File: src/rtl/offload_ingress_queue.sv
// offload_ingress_queue
//  Elastic FIFO in front of the Offloaded accelerator's io_in port, plus one
//  stage of the perf-counter chain. Answers counter reads addressed to
//  MODULE_ID with in/out transfer and stall counts or current occupancy.
//  Optional feature macro: OFFLOAD_IQ_CLEAR_ON_READ_EN (clear XFER/STALL
//  counters when they are read over the chain).
module offload_ingress_queue #(
   parameter int WIDTH     = 32,
   parameter int DEPTH     = 4,
   parameter int MODULE_ID = 1
) (
   input  logic             clk,
   input  logic             reset,
   // upstream
   input  logic             io_in_valid,
   output logic             io_in_ready,
   input  logic [WIDTH-1:0] io_in_bits,
   // downstream (Offloaded io_in)
   output logic             io_out_valid,
   input  logic             io_out_ready,
   output logic [WIDTH-1:0] io_out_bits,
   // perf-counter chain in
   input  logic             io_pcIn_valid,
   input  logic             io_pcIn_bits_request,
   input  logic [15:0]      io_pcIn_bits_moduleId,
   input  logic [7:0]       io_pcIn_bits_portId,
   input  logic [15:0]      io_pcIn_bits_pcValue,
   input  logic [3:0]       io_pcIn_bits_pcType,
   // perf-counter chain out
   output logic             io_pcOut_valid,
   output logic             io_pcOut_bits_request,
   output logic [15:0]      io_pcOut_bits_moduleId,
   output logic [7:0]       io_pcOut_bits_portId,
   output logic [15:0]      io_pcOut_bits_pcValue,
   output logic [3:0]       io_pcOut_bits_pcType
);

   localparam int AW = (DEPTH > 1) ? $clog2(DEPTH) : 1;
   localparam int CW = AW + 1;
   localparam logic [CW-1:0] FULL_CNT = CW'(DEPTH);
   localparam logic [15:0]   MID      = 16'(MODULE_ID);

   // counter slots
   localparam int C_IN_XFER   = 0;
   localparam int C_IN_STALL  = 1;
   localparam int C_OUT_XFER  = 2;
   localparam int C_OUT_STALL = 3;

   // ---------------------------------------------------------------
   // Queue storage and control
   // ---------------------------------------------------------------
   logic [WIDTH-1:0] mem_q [DEPTH];
   logic [WIDTH-1:0] mem_d [DEPTH];
   logic [AW-1:0]    wptr_q, wptr_d;
   logic [AW-1:0]    rptr_q, rptr_d;
   logic [CW-1:0]    count_q, count_d;
   logic             in_ready_q, in_ready_d;
   logic             in_fire, out_fire;

   assign io_in_ready  = in_ready_q;
   assign io_out_valid = (count_q != '0);
   // Head word is forced to zero when empty so idle output is deterministic.
   assign io_out_bits  = io_out_valid ? mem_q[rptr_q] : '0;

   assign in_fire  = io_in_valid && in_ready_q;
   assign out_fire = io_out_valid && io_out_ready;

   // Next-state for pointers, occupancy and the registered ready flag.
   always_comb begin
      wptr_d  = wptr_q;
      rptr_d  = rptr_q;
      count_d = count_q;
      for (int i = 0; i < DEPTH; i++) mem_d[i] = mem_q[i];
      if (in_fire) begin
         mem_d[wptr_q] = io_in_bits;
         wptr_d        = wptr_q + AW'(1);
      end
      if (out_fire) rptr_d = rptr_q + AW'(1);
      if (in_fire && !out_fire)      count_d = count_q + CW'(1);
      else if (!in_fire && out_fire) count_d = count_q - CW'(1);
      // Ready is a flop computed from next occupancy: no path from io_out_ready.
      in_ready_d = (count_d != FULL_CNT);
   end

   // Queue state registers.
   always_ff @(posedge clk) begin
      if (reset) begin
         wptr_q     <= '0;
         rptr_q     <= '0;
         count_q    <= '0;
         in_ready_q <= 1'b0;
         for (int i = 0; i < DEPTH; i++) mem_q[i] <= '0;
      end else begin
         wptr_q     <= wptr_d;
         rptr_q     <= rptr_d;
         count_q    <= count_d;
         in_ready_q <= in_ready_d;
         for (int i = 0; i < DEPTH; i++) mem_q[i] <= mem_d[i];
      end
   end

   // ---------------------------------------------------------------
   // Perf-counter chain: request decode and counter select
   // ---------------------------------------------------------------
   logic        pc_match;
   logic        sel_ok;
   logic [15:0] sel_val;
   logic [15:0] occ16;
   logic [15:0] cnt_q [4];
   logic [15:0] cnt_d [4];
   logic [3:0]  cnt_inc;
   logic [3:0]  cnt_clr;

   assign pc_match = io_pcIn_valid && io_pcIn_bits_request &&
                     (io_pcIn_bits_moduleId == MID);
   assign occ16    = 16'(count_q);

   // Pick the addressed counter; unknown port/type answers 0xFFFF.
   always_comb begin
      sel_ok  = 1'b1;
      sel_val = 16'hFFFF;
      cnt_clr = '0;
      if (io_pcIn_bits_pcType == 4'd2 &&
          (io_pcIn_bits_portId == 8'd0 || io_pcIn_bits_portId == 8'd1)) begin
         sel_val = occ16;
      end else if (io_pcIn_bits_portId == 8'd0 && io_pcIn_bits_pcType == 4'd0) begin
         sel_val            = cnt_q[C_IN_XFER];
         cnt_clr[C_IN_XFER] = 1'b1;
      end else if (io_pcIn_bits_portId == 8'd0 && io_pcIn_bits_pcType == 4'd1) begin
         sel_val             = cnt_q[C_IN_STALL];
         cnt_clr[C_IN_STALL] = 1'b1;
      end else if (io_pcIn_bits_portId == 8'd1 && io_pcIn_bits_pcType == 4'd0) begin
         sel_val             = cnt_q[C_OUT_XFER];
         cnt_clr[C_OUT_XFER] = 1'b1;
      end else if (io_pcIn_bits_portId == 8'd1 && io_pcIn_bits_pcType == 4'd1) begin
         sel_val              = cnt_q[C_OUT_STALL];
         cnt_clr[C_OUT_STALL] = 1'b1;
      end else begin
         sel_ok = 1'b0;
      end
`ifdef OFFLOAD_IQ_CLEAR_ON_READ_EN
      // Only a real matched read of an XFER/STALL counter clears it.
      if (!pc_match || !sel_ok) cnt_clr = '0;
`else
      cnt_clr = '0;
`endif
   end

   // ---------------------------------------------------------------
   // Saturating event counters
   // ---------------------------------------------------------------
   assign cnt_inc[C_IN_XFER]   = in_fire;
   assign cnt_inc[C_IN_STALL]  = io_in_valid && !in_ready_q;
   assign cnt_inc[C_OUT_XFER]  = out_fire;
   assign cnt_inc[C_OUT_STALL] = io_out_valid && !io_out_ready;

   // Clear (if any) happens first, then the same-cycle increment lands on top.
   always_comb begin
      for (int i = 0; i < 4; i++) begin
         cnt_d[i] = cnt_q[i];
         if (cnt_clr[i]) cnt_d[i] = '0;
         if (cnt_inc[i] && cnt_d[i] != 16'hFFFF) cnt_d[i] = cnt_d[i] + 16'd1;
      end
   end

   // Counter registers.
   always_ff @(posedge clk) begin
      if (reset) begin
         for (int i = 0; i < 4; i++) cnt_q[i] <= '0;
      end else begin
         for (int i = 0; i < 4; i++) cnt_q[i] <= cnt_d[i];
      end
   end

   // ---------------------------------------------------------------
   // Chain output stage
   // ---------------------------------------------------------------
   logic        pc_valid_q, pc_valid_d;
   logic        pc_req_q,   pc_req_d;
   logic [15:0] pc_id_q,    pc_id_d;
   logic [7:0]  pc_port_q,  pc_port_d;
   logic [15:0] pc_val_q,   pc_val_d;
   logic [3:0]  pc_type_q,  pc_type_d;

   // Forward every beat; a matched request turns into a response in place.
   always_comb begin
      pc_valid_d = io_pcIn_valid;
      pc_req_d   = io_pcIn_bits_request;
      pc_id_d    = io_pcIn_bits_moduleId;
      pc_port_d  = io_pcIn_bits_portId;
      pc_val_d   = io_pcIn_bits_pcValue;
      pc_type_d  = io_pcIn_bits_pcType;
      if (pc_match) begin
         pc_req_d = 1'b0;
         pc_val_d = sel_val;
      end
   end

   // Chain register stage.
   always_ff @(posedge clk) begin
      if (reset) begin
         pc_valid_q <= 1'b0;
         pc_req_q   <= 1'b0;
         pc_id_q    <= '0;
         pc_port_q  <= '0;
         pc_val_q   <= '0;
         pc_type_q  <= '0;
      end else begin
         pc_valid_q <= pc_valid_d;
         pc_req_q   <= pc_req_d;
         pc_id_q    <= pc_id_d;
         pc_port_q  <= pc_port_d;
         pc_val_q   <= pc_val_d;
         pc_type_q  <= pc_type_d;
      end
   end

   assign io_pcOut_valid         = pc_valid_q;
   assign io_pcOut_bits_request  = pc_req_q;
   assign io_pcOut_bits_moduleId = pc_id_q;
   assign io_pcOut_bits_portId   = pc_port_q;
   assign io_pcOut_bits_pcValue  = pc_val_q;
   assign io_pcOut_bits_pcType   = pc_type_q;

endmodule

File: config.mk
export PLATFORM = ihp-sg13g2
export DESIGN_NAME = offload_ingress_queue
export DESIGN_NICKNAME = d
export VERILOG_FILES = /design/src/rtl/offload_ingress_queue.sv
export SDC_FILE = /design/constraint.sdc
export NUM_CORES = 1
export LEC_CHECK = 0
export BUFFER_PORTS_ARGS = -buffer_cell sg13g2_buf_4
export CORE_ASPECT_RATIO = 2
export CORE_UTILIZATION = 50
export CTS_CLUSTER_DIAMETER = 200
export DETAILED_ROUTE_END_ITERATION = 10
export GPL_ROUTABILITY_DRIVEN = 0
export PLACE_DENSITY_LB_ADDON = 0.25
export SYNTH_ARGS = -nofsm -noshare
export SYNTH_HDL_FRONTEND = slang
export SYNTH_SLANG_ARGS = --single-unit
File: constraint.sdc
create_clock -name clk -period 1.6 [get_ports clk]
set_clock_uncertainty 0.1 [all_clocks]
set_input_delay 0.08 -clock clk [delete_from_list [all_inputs] [get_ports clk]]
set_output_delay 0.08 -clock clk [all_outputs]
set_load 0.05 [all_outputs]
==> reports/qor.txt, run 1 <==
Area Overhead vs Synth = 32.1%
DR iter-0 viols = 850
drt total wl = 52100 um
Die W = 188 um
most frequent cells in the layout = 286 x nand2_1, 248 x tiehi, 246 x dfrbpq_1, 169 x a21oi_1, 165 x buf_4
vias = 11.2k
n_taps = 0
hold path cells = 4
post-DR vias/cell = 5.85
Initial Util = 50.9%
GR Overflow Total = 0
Metal3 wire len = 19000 um
max layer used = Metal5
detailed placement HPWL = 39200 um
commonest non-fill, non-tap cell in the layout = nand2_1
highest-delay cell along the critical path = dlygate4sd3_1
share of post-route cells with drive strength above 1 = 13.5%
Slew @ Worst Pin = 349 ps
Ys Warns = 1
cell area after synthesis = 23600 sq um
I/O pin cnt = 162
HP Start = io_out_ready
Req. time, crit path = 1610 ps
Seq cells post-synth = 248
CP dominant cell by count = nor4_1
CTS Buf Count = 40
Simple-Gate Fraction of Synth Area = 22.7%
critical path arrival = 1570 ps
Clock transition at path regs = 20 ps
Hold Crit Class = primary input to register
mux contribution to synthesized area = 10.5%
CP Launch Type = primary input
nets = 2001
initial antenna violation count = 0
library cells used by synthesis = 38
largest stage delay on the critical path = 380 ps
crit share post-route = 97.5%
Final Max Tran Viols = 0
vias in the first global route = 11.2k
Worst Setup Path Type = primary input to register
Final min period = 1560 ps
Final ANT Viol Nets = 0
pwr dens = 503 nW/um^2
CP Capture Type = register
Peak Freq = 641 MHz
CTS H-Tree Depth = 3
Overall Global Routing Usage = 10.9%
global-route wire length before repair = 80400 um
DR pass1 iterations = 5
TritonCTS Sinks = 248
main combinational cell family by area after synthesis = simple AND/OR/NAND/NOR gates
Port Buffers = 161
Hold EP = io_in_ready
die area = 64500 sq um
Leak = 1160 nW
register area share after synthesis = 51.6%
wire per inst = 27.1 um
Worst R2R Setup Slack = 100 ps
Slew Limit Headroom = 86.1%
R2R Path End = cnt_q[3][10]
setup_tns = 0 ps
cells along the critical path = dlygate4sd3_1 -> buf_4 -> nor4_1 -> nand3b_1 -> nor4_1 -> a221oi_1
wl on Metal2 = 29700 um
clock latency on the worst-skew pair = 260 ps
post-synthesis compound-gate area fraction = 8.61%
Post-Syn Instances = 1339
Critical R2R Launch = cnt_q[3][7]
Syn Area/Cell = 17.6 sq um
Metal4 routed wirelength = 3340 um
Max Cap Viol = 0
worst reg2reg path depth = 6
post-route total power = 15.6 mW
DRC violations left = 0
Setup violations, final = 0
Hold Vio Cnt, Final = 0
Max clock buf depth = 3
largest net degree at the start of global routing = 9
top_reg_cell synth = dfrbpq_1
FP Rows = 80
max-fanout violation count = 0
unrepaired setup endpoints after global routing = false
Max VDD drop = 37.1 mV
CTS tree = done
outcome = complete, no violations
ANT cells = 0
crit-path max FO = 4
Die Y = 342 um
Core ar. = 46300 sq um
Root Driver = buf_16
XOR/XNOR share of the synthesized area = 0.308%
-- synth_stat cells, drive strengths merged (6+ instances only) --
cell type,instances,share of area (%)
a221oi,23,1.4
nand4,21,0.97
nor4,17,1.1
and2,40,1.5
nand3,26,1.0
nand2,286,8.8
nor2b,70,2.7
and3,7,0.38
nand3b,10,0.54
a21oi,169,6.5
o21ai,14,0.54
or2,13,0.50
nor2,60,1.9
or4,6,0.38
or3,10,0.54
mux4,47,7.6
nor3,44,1.8
dfrbpq,248,52
inv,46,1.1
buf,127,5.3
mux2,37,2.8
and4,7,0.44
-- critical path: cells and delay by family --
| family | cells | cell delay [ps] |
|---|---|---|
| compound gates | 1 | 200 |
| buf+inv | 2 | 470 |
| simple gates | 3 | 820 |
-- worst max path at each step --
stage / startpoint / to / slack (ps)
after global routing: io_in_ready / mem_q[1][26] / 4
final: io_pcIn_bits_moduleId[14] / io_pcOut_bits_pcValue[0] / 40
after CTS: register / io_out_bits[18] / 6
after detailed placement: cnt_q[3][7] / cnt_q[3][10] / 90
after floorplan: io_in_ready / cnt_q[0][10] / 190
after global placement: cnt_q[3][7] / cnt_q[3][10] / 130
-- state kept, by name, indices dropped and copies added, names as in the netlist, named ones only --
signal                  cells
wptr_q                      2
io_pcOut_valid              1
io_in_ready                 1
io_pcOut_bits_pcType        4
io_pcOut_bits_moduleId     16
io_pcOut_bits_request       1
io_pcOut_bits_pcValue      16
count_q                     3
rptr_q                      2
mem_q                     128
io_pcOut_bits_portId        8
cnt_q                      64
-- cells by family (layout without fill, tap and decap cells) --
group | count (synthesis) | count (layout)
and+or+nand+nor | 619 | 619
AOI/OAI and AO/OA | 209 | 209
DFF | 248 | 248
other | 1 | 248
buffers and inverters | 173 | 505
xor gates and xnor gates | 5 | 5
muxes | 84 | 84
-- layer usage --
metal	global-route usage, %	vias to the layer above
Metal1	-	5738
Metal2	31.4	5102
Metal3	13.4	374
Metal4	0.787	4
Metal5	0	-
-- power by group --
part / internal (mW) / total (mW) / switching (mW)
Sequential: 8.57 / 8.64 / 0.0690
Combinational: 0.711 / 1.40 / 0.685
Clock: 3.73 / 5.60 / 1.87
-- stage by stage --
stage / util [%] / hold slack, ps / cells / cell area (sq um) / worst slack (ps)
after global routing: 67.2 / 19.2 / 1918 / 31100 / 3.87
after global placement: 60.2 / 137 / 1795 / 27900 / 127
after CTS: 67.1 / 21.2 / 1915 / 31000 / 5.87
after floorplan: - / 70.1 / 1586 / 25300 / 186
after detailed placement: 60.2 / 137 / 1795 / 27900 / 89.9
final: 67.2 / 47.4 / 1918 / 31100 / 39.4
-- area by class of cell --
class	instances	area, sq um
timing repair buffer	418	5120
clock buffer	41	1860
sequential	248	12200
inverter	46	258
tie	248	1800
multi-input combinational	917	9930
fill	2184	15200
-- repair_timing --
action / 4_1_cts / 5_1_grt
setup buffers: 1 / 3
resized for setup: 2 / 6
hold buffers: 79 / 0
setup endpoints to repair: 26 / 33
pin swaps: 1 / 2
hold endpoints to repair: 174 / 0
Note: power is estimated with default switching activity, not from simulation.
==> run 2, diff against run 1 <==
==> constraint.sdc (replaced) <==
create_clock -name clk -period 1.6 [get_ports clk]
set_clock_uncertainty 0.1 [all_clocks]
set_input_delay 0.24 -clock clk [delete_from_list [all_inputs] [get_ports clk]]
set_output_delay 0.24 -clock clk [all_outputs]
set_load 0.05 [all_outputs]
==> run 2 against run 1 <==
Count of clock-buffer cells in the layout is the same; first-iteration DRC count down 15%; flip-flop and latch count unchanged; routed wire length shrank 7.3%; maximum frequency is 2.0% higher; global-route usage fell by 0.92 points; register-to-register slack improved by 60 ps; worst setup slack improved by 31 ps; critical path depth is 2 lower; sequential share of layout area rose by 1.4 points; critical path type is now register to output port; largest cell class unchanged.
==> reports/qor.txt, run 2 (same netlist as run 1, synthesis figures left out) <==
post-route cell area = 30000 sq um
nets = 1923
Post-CTS Setup Bufs = 0
crit-path max FO = 8
die area = 64500 sq um
initial antenna violation count = 0
post-route total power = 15.5 mW
Max Cap Viol = 0
Initial Util = 50.9%
Clock transition at path regs = 20 ps
CTS H-Tree Depth = 3
Root Driver = buf_16
Slew Limit Headroom = 83.5%
commonest non-fill, non-tap cell in the layout = nand2_1
Max VDD drop = 16.4 mV
Setup violations, final = 0
Req. time, crit path = 1260 ps
Die Y = 342 um
# fillers = 2242
Area Overhead vs Synth = 27.5%
Core ar. = 46300 sq um
vias = 10.7k
DR pass1 iterations = 7
Hold Vio Cnt, Final = 0
post-layout util = 64.8%
drt total wl = 48300 um
Metal3 wire len = 17900 um
largest net degree at the start of global routing = 9
Regs by FF count = mem_q (128), cnt_q (64)
CP Capture Type = output port
largest register by flop count = mem_q
ANT cells = 0
end of the critical path = io_out_bits[26]
Critical R2R Launch = cnt_q[2][3]
Final ANT Viol Nets = 0
dpl cell area = 28000 sq um
crit share post-route = 95.6%
n_taps = 0
max-fanout violation count = 0
max reg flops = 128
vias in the first global route = 10.4k
outcome = complete, no violations
Max clock buf depth = 3
global-route wire length before repair = 74500 um
clock latency on the worst-skew pair = 260 ps
CTS Buf Count = 40
Final min period = 1530 ps
wl on Metal2 = 28200 um
Die W = 188 um
I/O pin cnt = 162
most frequent cells in the layout = 286 x nand2_1, 248 x tiehi, 243 x dfrbpq_1, 178 x buf_4, 169 x a21oi_1
setup_tns = 0 ps
share of post-route cells with drive strength above 1 = 15.2%
Port Buffers = 161
unrepaired setup endpoints after global routing = true
R2R Path End = cnt_q[2][7]
GR Overflow Total = 0
Placed Cells = 1796
DR iter-0 viols = 719
DRC violations left = 0
Hold Crit Class = primary input to register
final non-filler cell total = 1840
detailed placement HPWL = 38300 um
Slew @ Worst Pin = 415 ps
CTS tree = done
wire per inst = 26.2 um
FP Rows = 80
Worst Setup Path Type = register to output port
Leak = 1210 nW
pwr dens = 517 nW/um^2
TritonCTS Sinks = 248
Worst R2R Setup Slack = 160 ps
Final Max Tran Viols = 0
worst reg2reg path depth = 5
max layer used = Metal5
Overall Global Routing Usage = 9.94%
critical path arrival = 1190 ps
Metal4 routed wirelength = 2110 um
Peak Freq = 654 MHz
CP Launch Type = register
post-DR vias/cell = 5.80
==> run 2: report_power, final <==
part | internal (mW) | switching, mW
combinational | 0.647 | 0.660
clock | 3.73 | 1.85
sequential | 8.58 | 0.0640
total | 13.0 | 2.57
==> run 2: per-stage QoR <==
step | hold slack, ps | setup slack [ps]
6_report | 35.4 | 70.5
3_3_place_gp | 184 | 23.7
4_1_cts | 0.0306 | 2.36
3_5_place_dp | 189 | 25.7
5_1_grt | 0.117 | -14.9
2_1_floorplan | 173 | 186
==> run 2: worst min-delay path by stage <==
stage / from / endpoint / slack, ps / cells after the start
5_1_grt: io_pcIn_valid / io_pcOut_valid / 0.1 / 2
2_1_floorplan: mem_q[2][17] / mem_q[2][17] / 170 / 2
3_5_place_dp: mem_q[2][25] / mem_q[2][25] / 190 / 2
6_report: io_pcIn_valid / io_pcOut_valid / 40 / 2
3_3_place_gp: mem_q[0][26] / mem_q[0][26] / 180 / 2
4_1_cts: io_pcIn_bits_portId[3] / io_pcOut_bits_portId[3] / 0.03 / 2
==> run 2: timing repair <==
| item | 4_1_cts | 5_1_grt |
|---|---|---|
| hold buffers | 3 | 0 |
| gates resized for setup | 14 | 11 |
| setup endpoints to repair | 33 | 31 |
| pin swaps | 0 | 1 |
| endpoints found under the hold margin | 3 | 0 |
==> run 2: layout make-up <==
class	count	area (sq um)	share of cell area, %
clock buffer	41	1860	6.19
tie	248	1800	5.99
inverter	46	259	0.864
sequential	248	12200	40.5
timing repair buffer	340	4040	13.4
multi-input combinational	917	9910	33.0
==> run 2: worst max-delay path, cell delays in order, from the launching register on <==
cell      delay [ps]
dfrbpq_2         270
buf_4            200
mux4_1           270
and2_1            90
buf_4            100
==> run 2: metal layers <==
metal	track usage (%)	vias to the layer above
Metal2	28.8	4789
Metal1	-	5596
Metal5	0	-
Metal4	0.359	4
Metal3	12.5	285
==> run 3, diff against run 2 <==
--- a/config.mk
+++ b/config.mk
@@ -11,6 +11,7 @@
 export CTS_CLUSTER_DIAMETER = 200
 export DETAILED_ROUTE_END_ITERATION = 10
 export GPL_ROUTABILITY_DRIVEN = 0
+export MAX_ROUTING_LAYER = Metal4
 export PLACE_DENSITY_LB_ADDON = 0.25
 export SYNTH_ARGS = -nofsm -noshare
 export SYNTH_HDL_FRONTEND = slang
==> run 3 against run 2 <==
Worst setup slack got worse by 5.1 ps; worst hold slack barely moved; cell area did not move; die area unchanged; count of clock-buffer cells in the layout did not move; sequential power about the same; core utilization stayed put; global-route usage is 3.8 points higher; sequential share of layout area stayed put; critical path depth is the same.
==> reports/qor.txt, run 3 (same netlist as run 1, synthesis figures left out) <==
outcome = complete, no violations
drt total wl = 48300 um
area of the multi-input gates = 9910 sq um
detailed placement HPWL = 38300 um
Final min period = 1530 ps
CTS Buf Count = 40
unrepaired setup endpoints after global routing = true
GR Overflow Total = 0
initial antenna violation count = 0
CTS tree = done
pre-CTS setup slack = 25.7 ps
CP Capture Type = output port
DRC violations left = 0
DR iter-0 viols = 738
highest-delay cell along the critical path = dfrbpq_2
worst reg2reg path depth = 5
largest register by flop count = mem_q
die area = 64500 sq um
nets = 1923
Regs by FF count = mem_q (128), cnt_q (64)
Setup violations, final = 0
max reg flops = 128
Reg area = 12200 sq um
post-DR vias/cell = 5.82
Final Max Tran Viols = 0
I/O pin cnt = 162
critical path depth = 4
Port Buffers = 161
CP dominant cell by count = buf_4
Core ar. = 46300 sq um
WP buf/inv = 2
post-route cell area = 30000 sq um
Post-CTS Setup Bufs = 0
Peak Freq = 652 MHz
Area Overhead vs Synth = 27.5%
n_taps = 0
DR pass1 iterations = 5
Root Driver = buf_16
vias = 10.7k
Final WS setup = 65.4 ps
TritonCTS Sinks = 248
# fillers = 2242
Slew Limit Headroom = 83.5%
largest stage delay on the critical path = 280 ps
CP delay by family, top = buffers and inverters
Max clock buf depth = 3
Worst Setup Path Type = register to output port
max-fanout violation count = 0
Hold Crit Class = primary input to register
Slew @ Worst Pin = 414 ps
cells along the critical path = buf_4 -> mux4_1 -> and2_1 -> buf_4
crit share post-route = 95.9%
Max VDD drop = 16.5 mV
CP Launch Type = register
R2R Path End = cnt_q[2][7]
end of the critical path = io_out_bits[26]
largest net degree at the start of global routing = 9
Final ANT Viol Nets = 0
crit-path max FO = 8
vias in the first global route = 10.5k
share of post-route cells with drive strength above 1 = 15.2%
Req. time, crit path = 1260 ps
setup_tns = 0 ps
commonest non-fill, non-tap cell in the layout = nand2_1
Leak = 1210 nW
Die W = 188 um
ANT cells = 0
global-route wire length before repair = 74700 um
pwr dens = 517 nW/um^2
critical path arrival = 1190 ps
CTS H-Tree Depth = 3
FP Rows = 80
Max Cap Viol = 0
dpl cell area = 28000 sq um
Die Y = 342 um
Overall Global Routing Usage = 13.8%
Worst R2R Setup Slack = 160 ps
wire per inst = 26.2 um
Clock transition at path regs = 20 ps
clock latency on the worst-skew pair = 260 ps
Initial Util = 50.9%
most frequent cells in the layout = 286 x nand2_1, 248 x tiehi, 243 x dfrbpq_1, 178 x buf_4, 169 x a21oi_1
Hold Vio Cnt, Final = 0
Critical R2R Launch = cnt_q[2][3]
==> run 3: cell counts in the layout (fill, tap and decap cells not counted) <==
No cell type changed its count.
==> run 3: final cells by class <==
cell class,count,share of cell area (%)
multi-input combinational,917,33.0
clock buffer,41,6.19
tie,248,5.99
timing repair buffer,340,13.4
inverter,46,0.864
sequential,248,40.5
==> run 3: through the flow <==
stage | hold slack, ps | instances | util, % | power (mW)
3_3_place_gp | 184 | 1796 | 60.5 | 9.95
2_1_floorplan | 173 | 1586 | - | 9.52
5_1_grt | 0.0901 | 1840 | 64.8 | 15.9
6_report | 35.8 | 1840 | 64.8 | 15.5
3_5_place_dp | 189 | 1796 | 60.5 | 9.97
4_1_cts | 0.0306 | 1840 | 64.7 | 15.6
==> run 3: layer usage <==
layer | vias to the layer above | global-route usage (%) | routed length [um] | part of all wire [%]
Metal5 | - | - | 0 | 0
Metal2 | 4800 | 28.8 | 28100 | 58
Metal1 | 5592 | - | - | -
Metal3 | 318 | 12.5 | 17900 | 37
Metal4 | 0 | 0.338 | 2210 | 4.6
==> run 3: how the worst min path moves through the flow <==
stage | end | cells after the start | start
4_1_cts | io_pcOut_bits_portId[3] | 2 | io_pcIn_bits_portId[3]
5_1_grt | io_pcOut_valid | 2 | io_pcIn_valid
3_5_place_dp | mem_q[2][25] | 2 | mem_q[2][25]
3_3_place_gp | mem_q[0][26] | 2 | mem_q[0][26]
2_1_floorplan | mem_q[2][17] | 2 | mem_q[2][17]
6_report | io_pcOut_valid | 2 | io_pcIn_valid
==> run 3: repair_timing <==
| item | 4_1_cts | 5_1_grt |
|---|---|---|
| endpoints found under the setup margin | 33 | 31 |
| hold buffers | 3 | 0 |
| gates resized for setup | 14 | 11 |
| hold endpoints to repair | 3 | 0 |
| pin swaps | 0 | 1 |
==> run 3: power by group <==
| part | internal (mW) | switching [mW] | total (mW) |
|---|---|---|---|
| clock | 3.73 | 1.85 | 5.58 |
| sequential | 8.58 | 0.0644 | 8.64 |
| combinational | 0.647 | 0.661 | 1.31 |
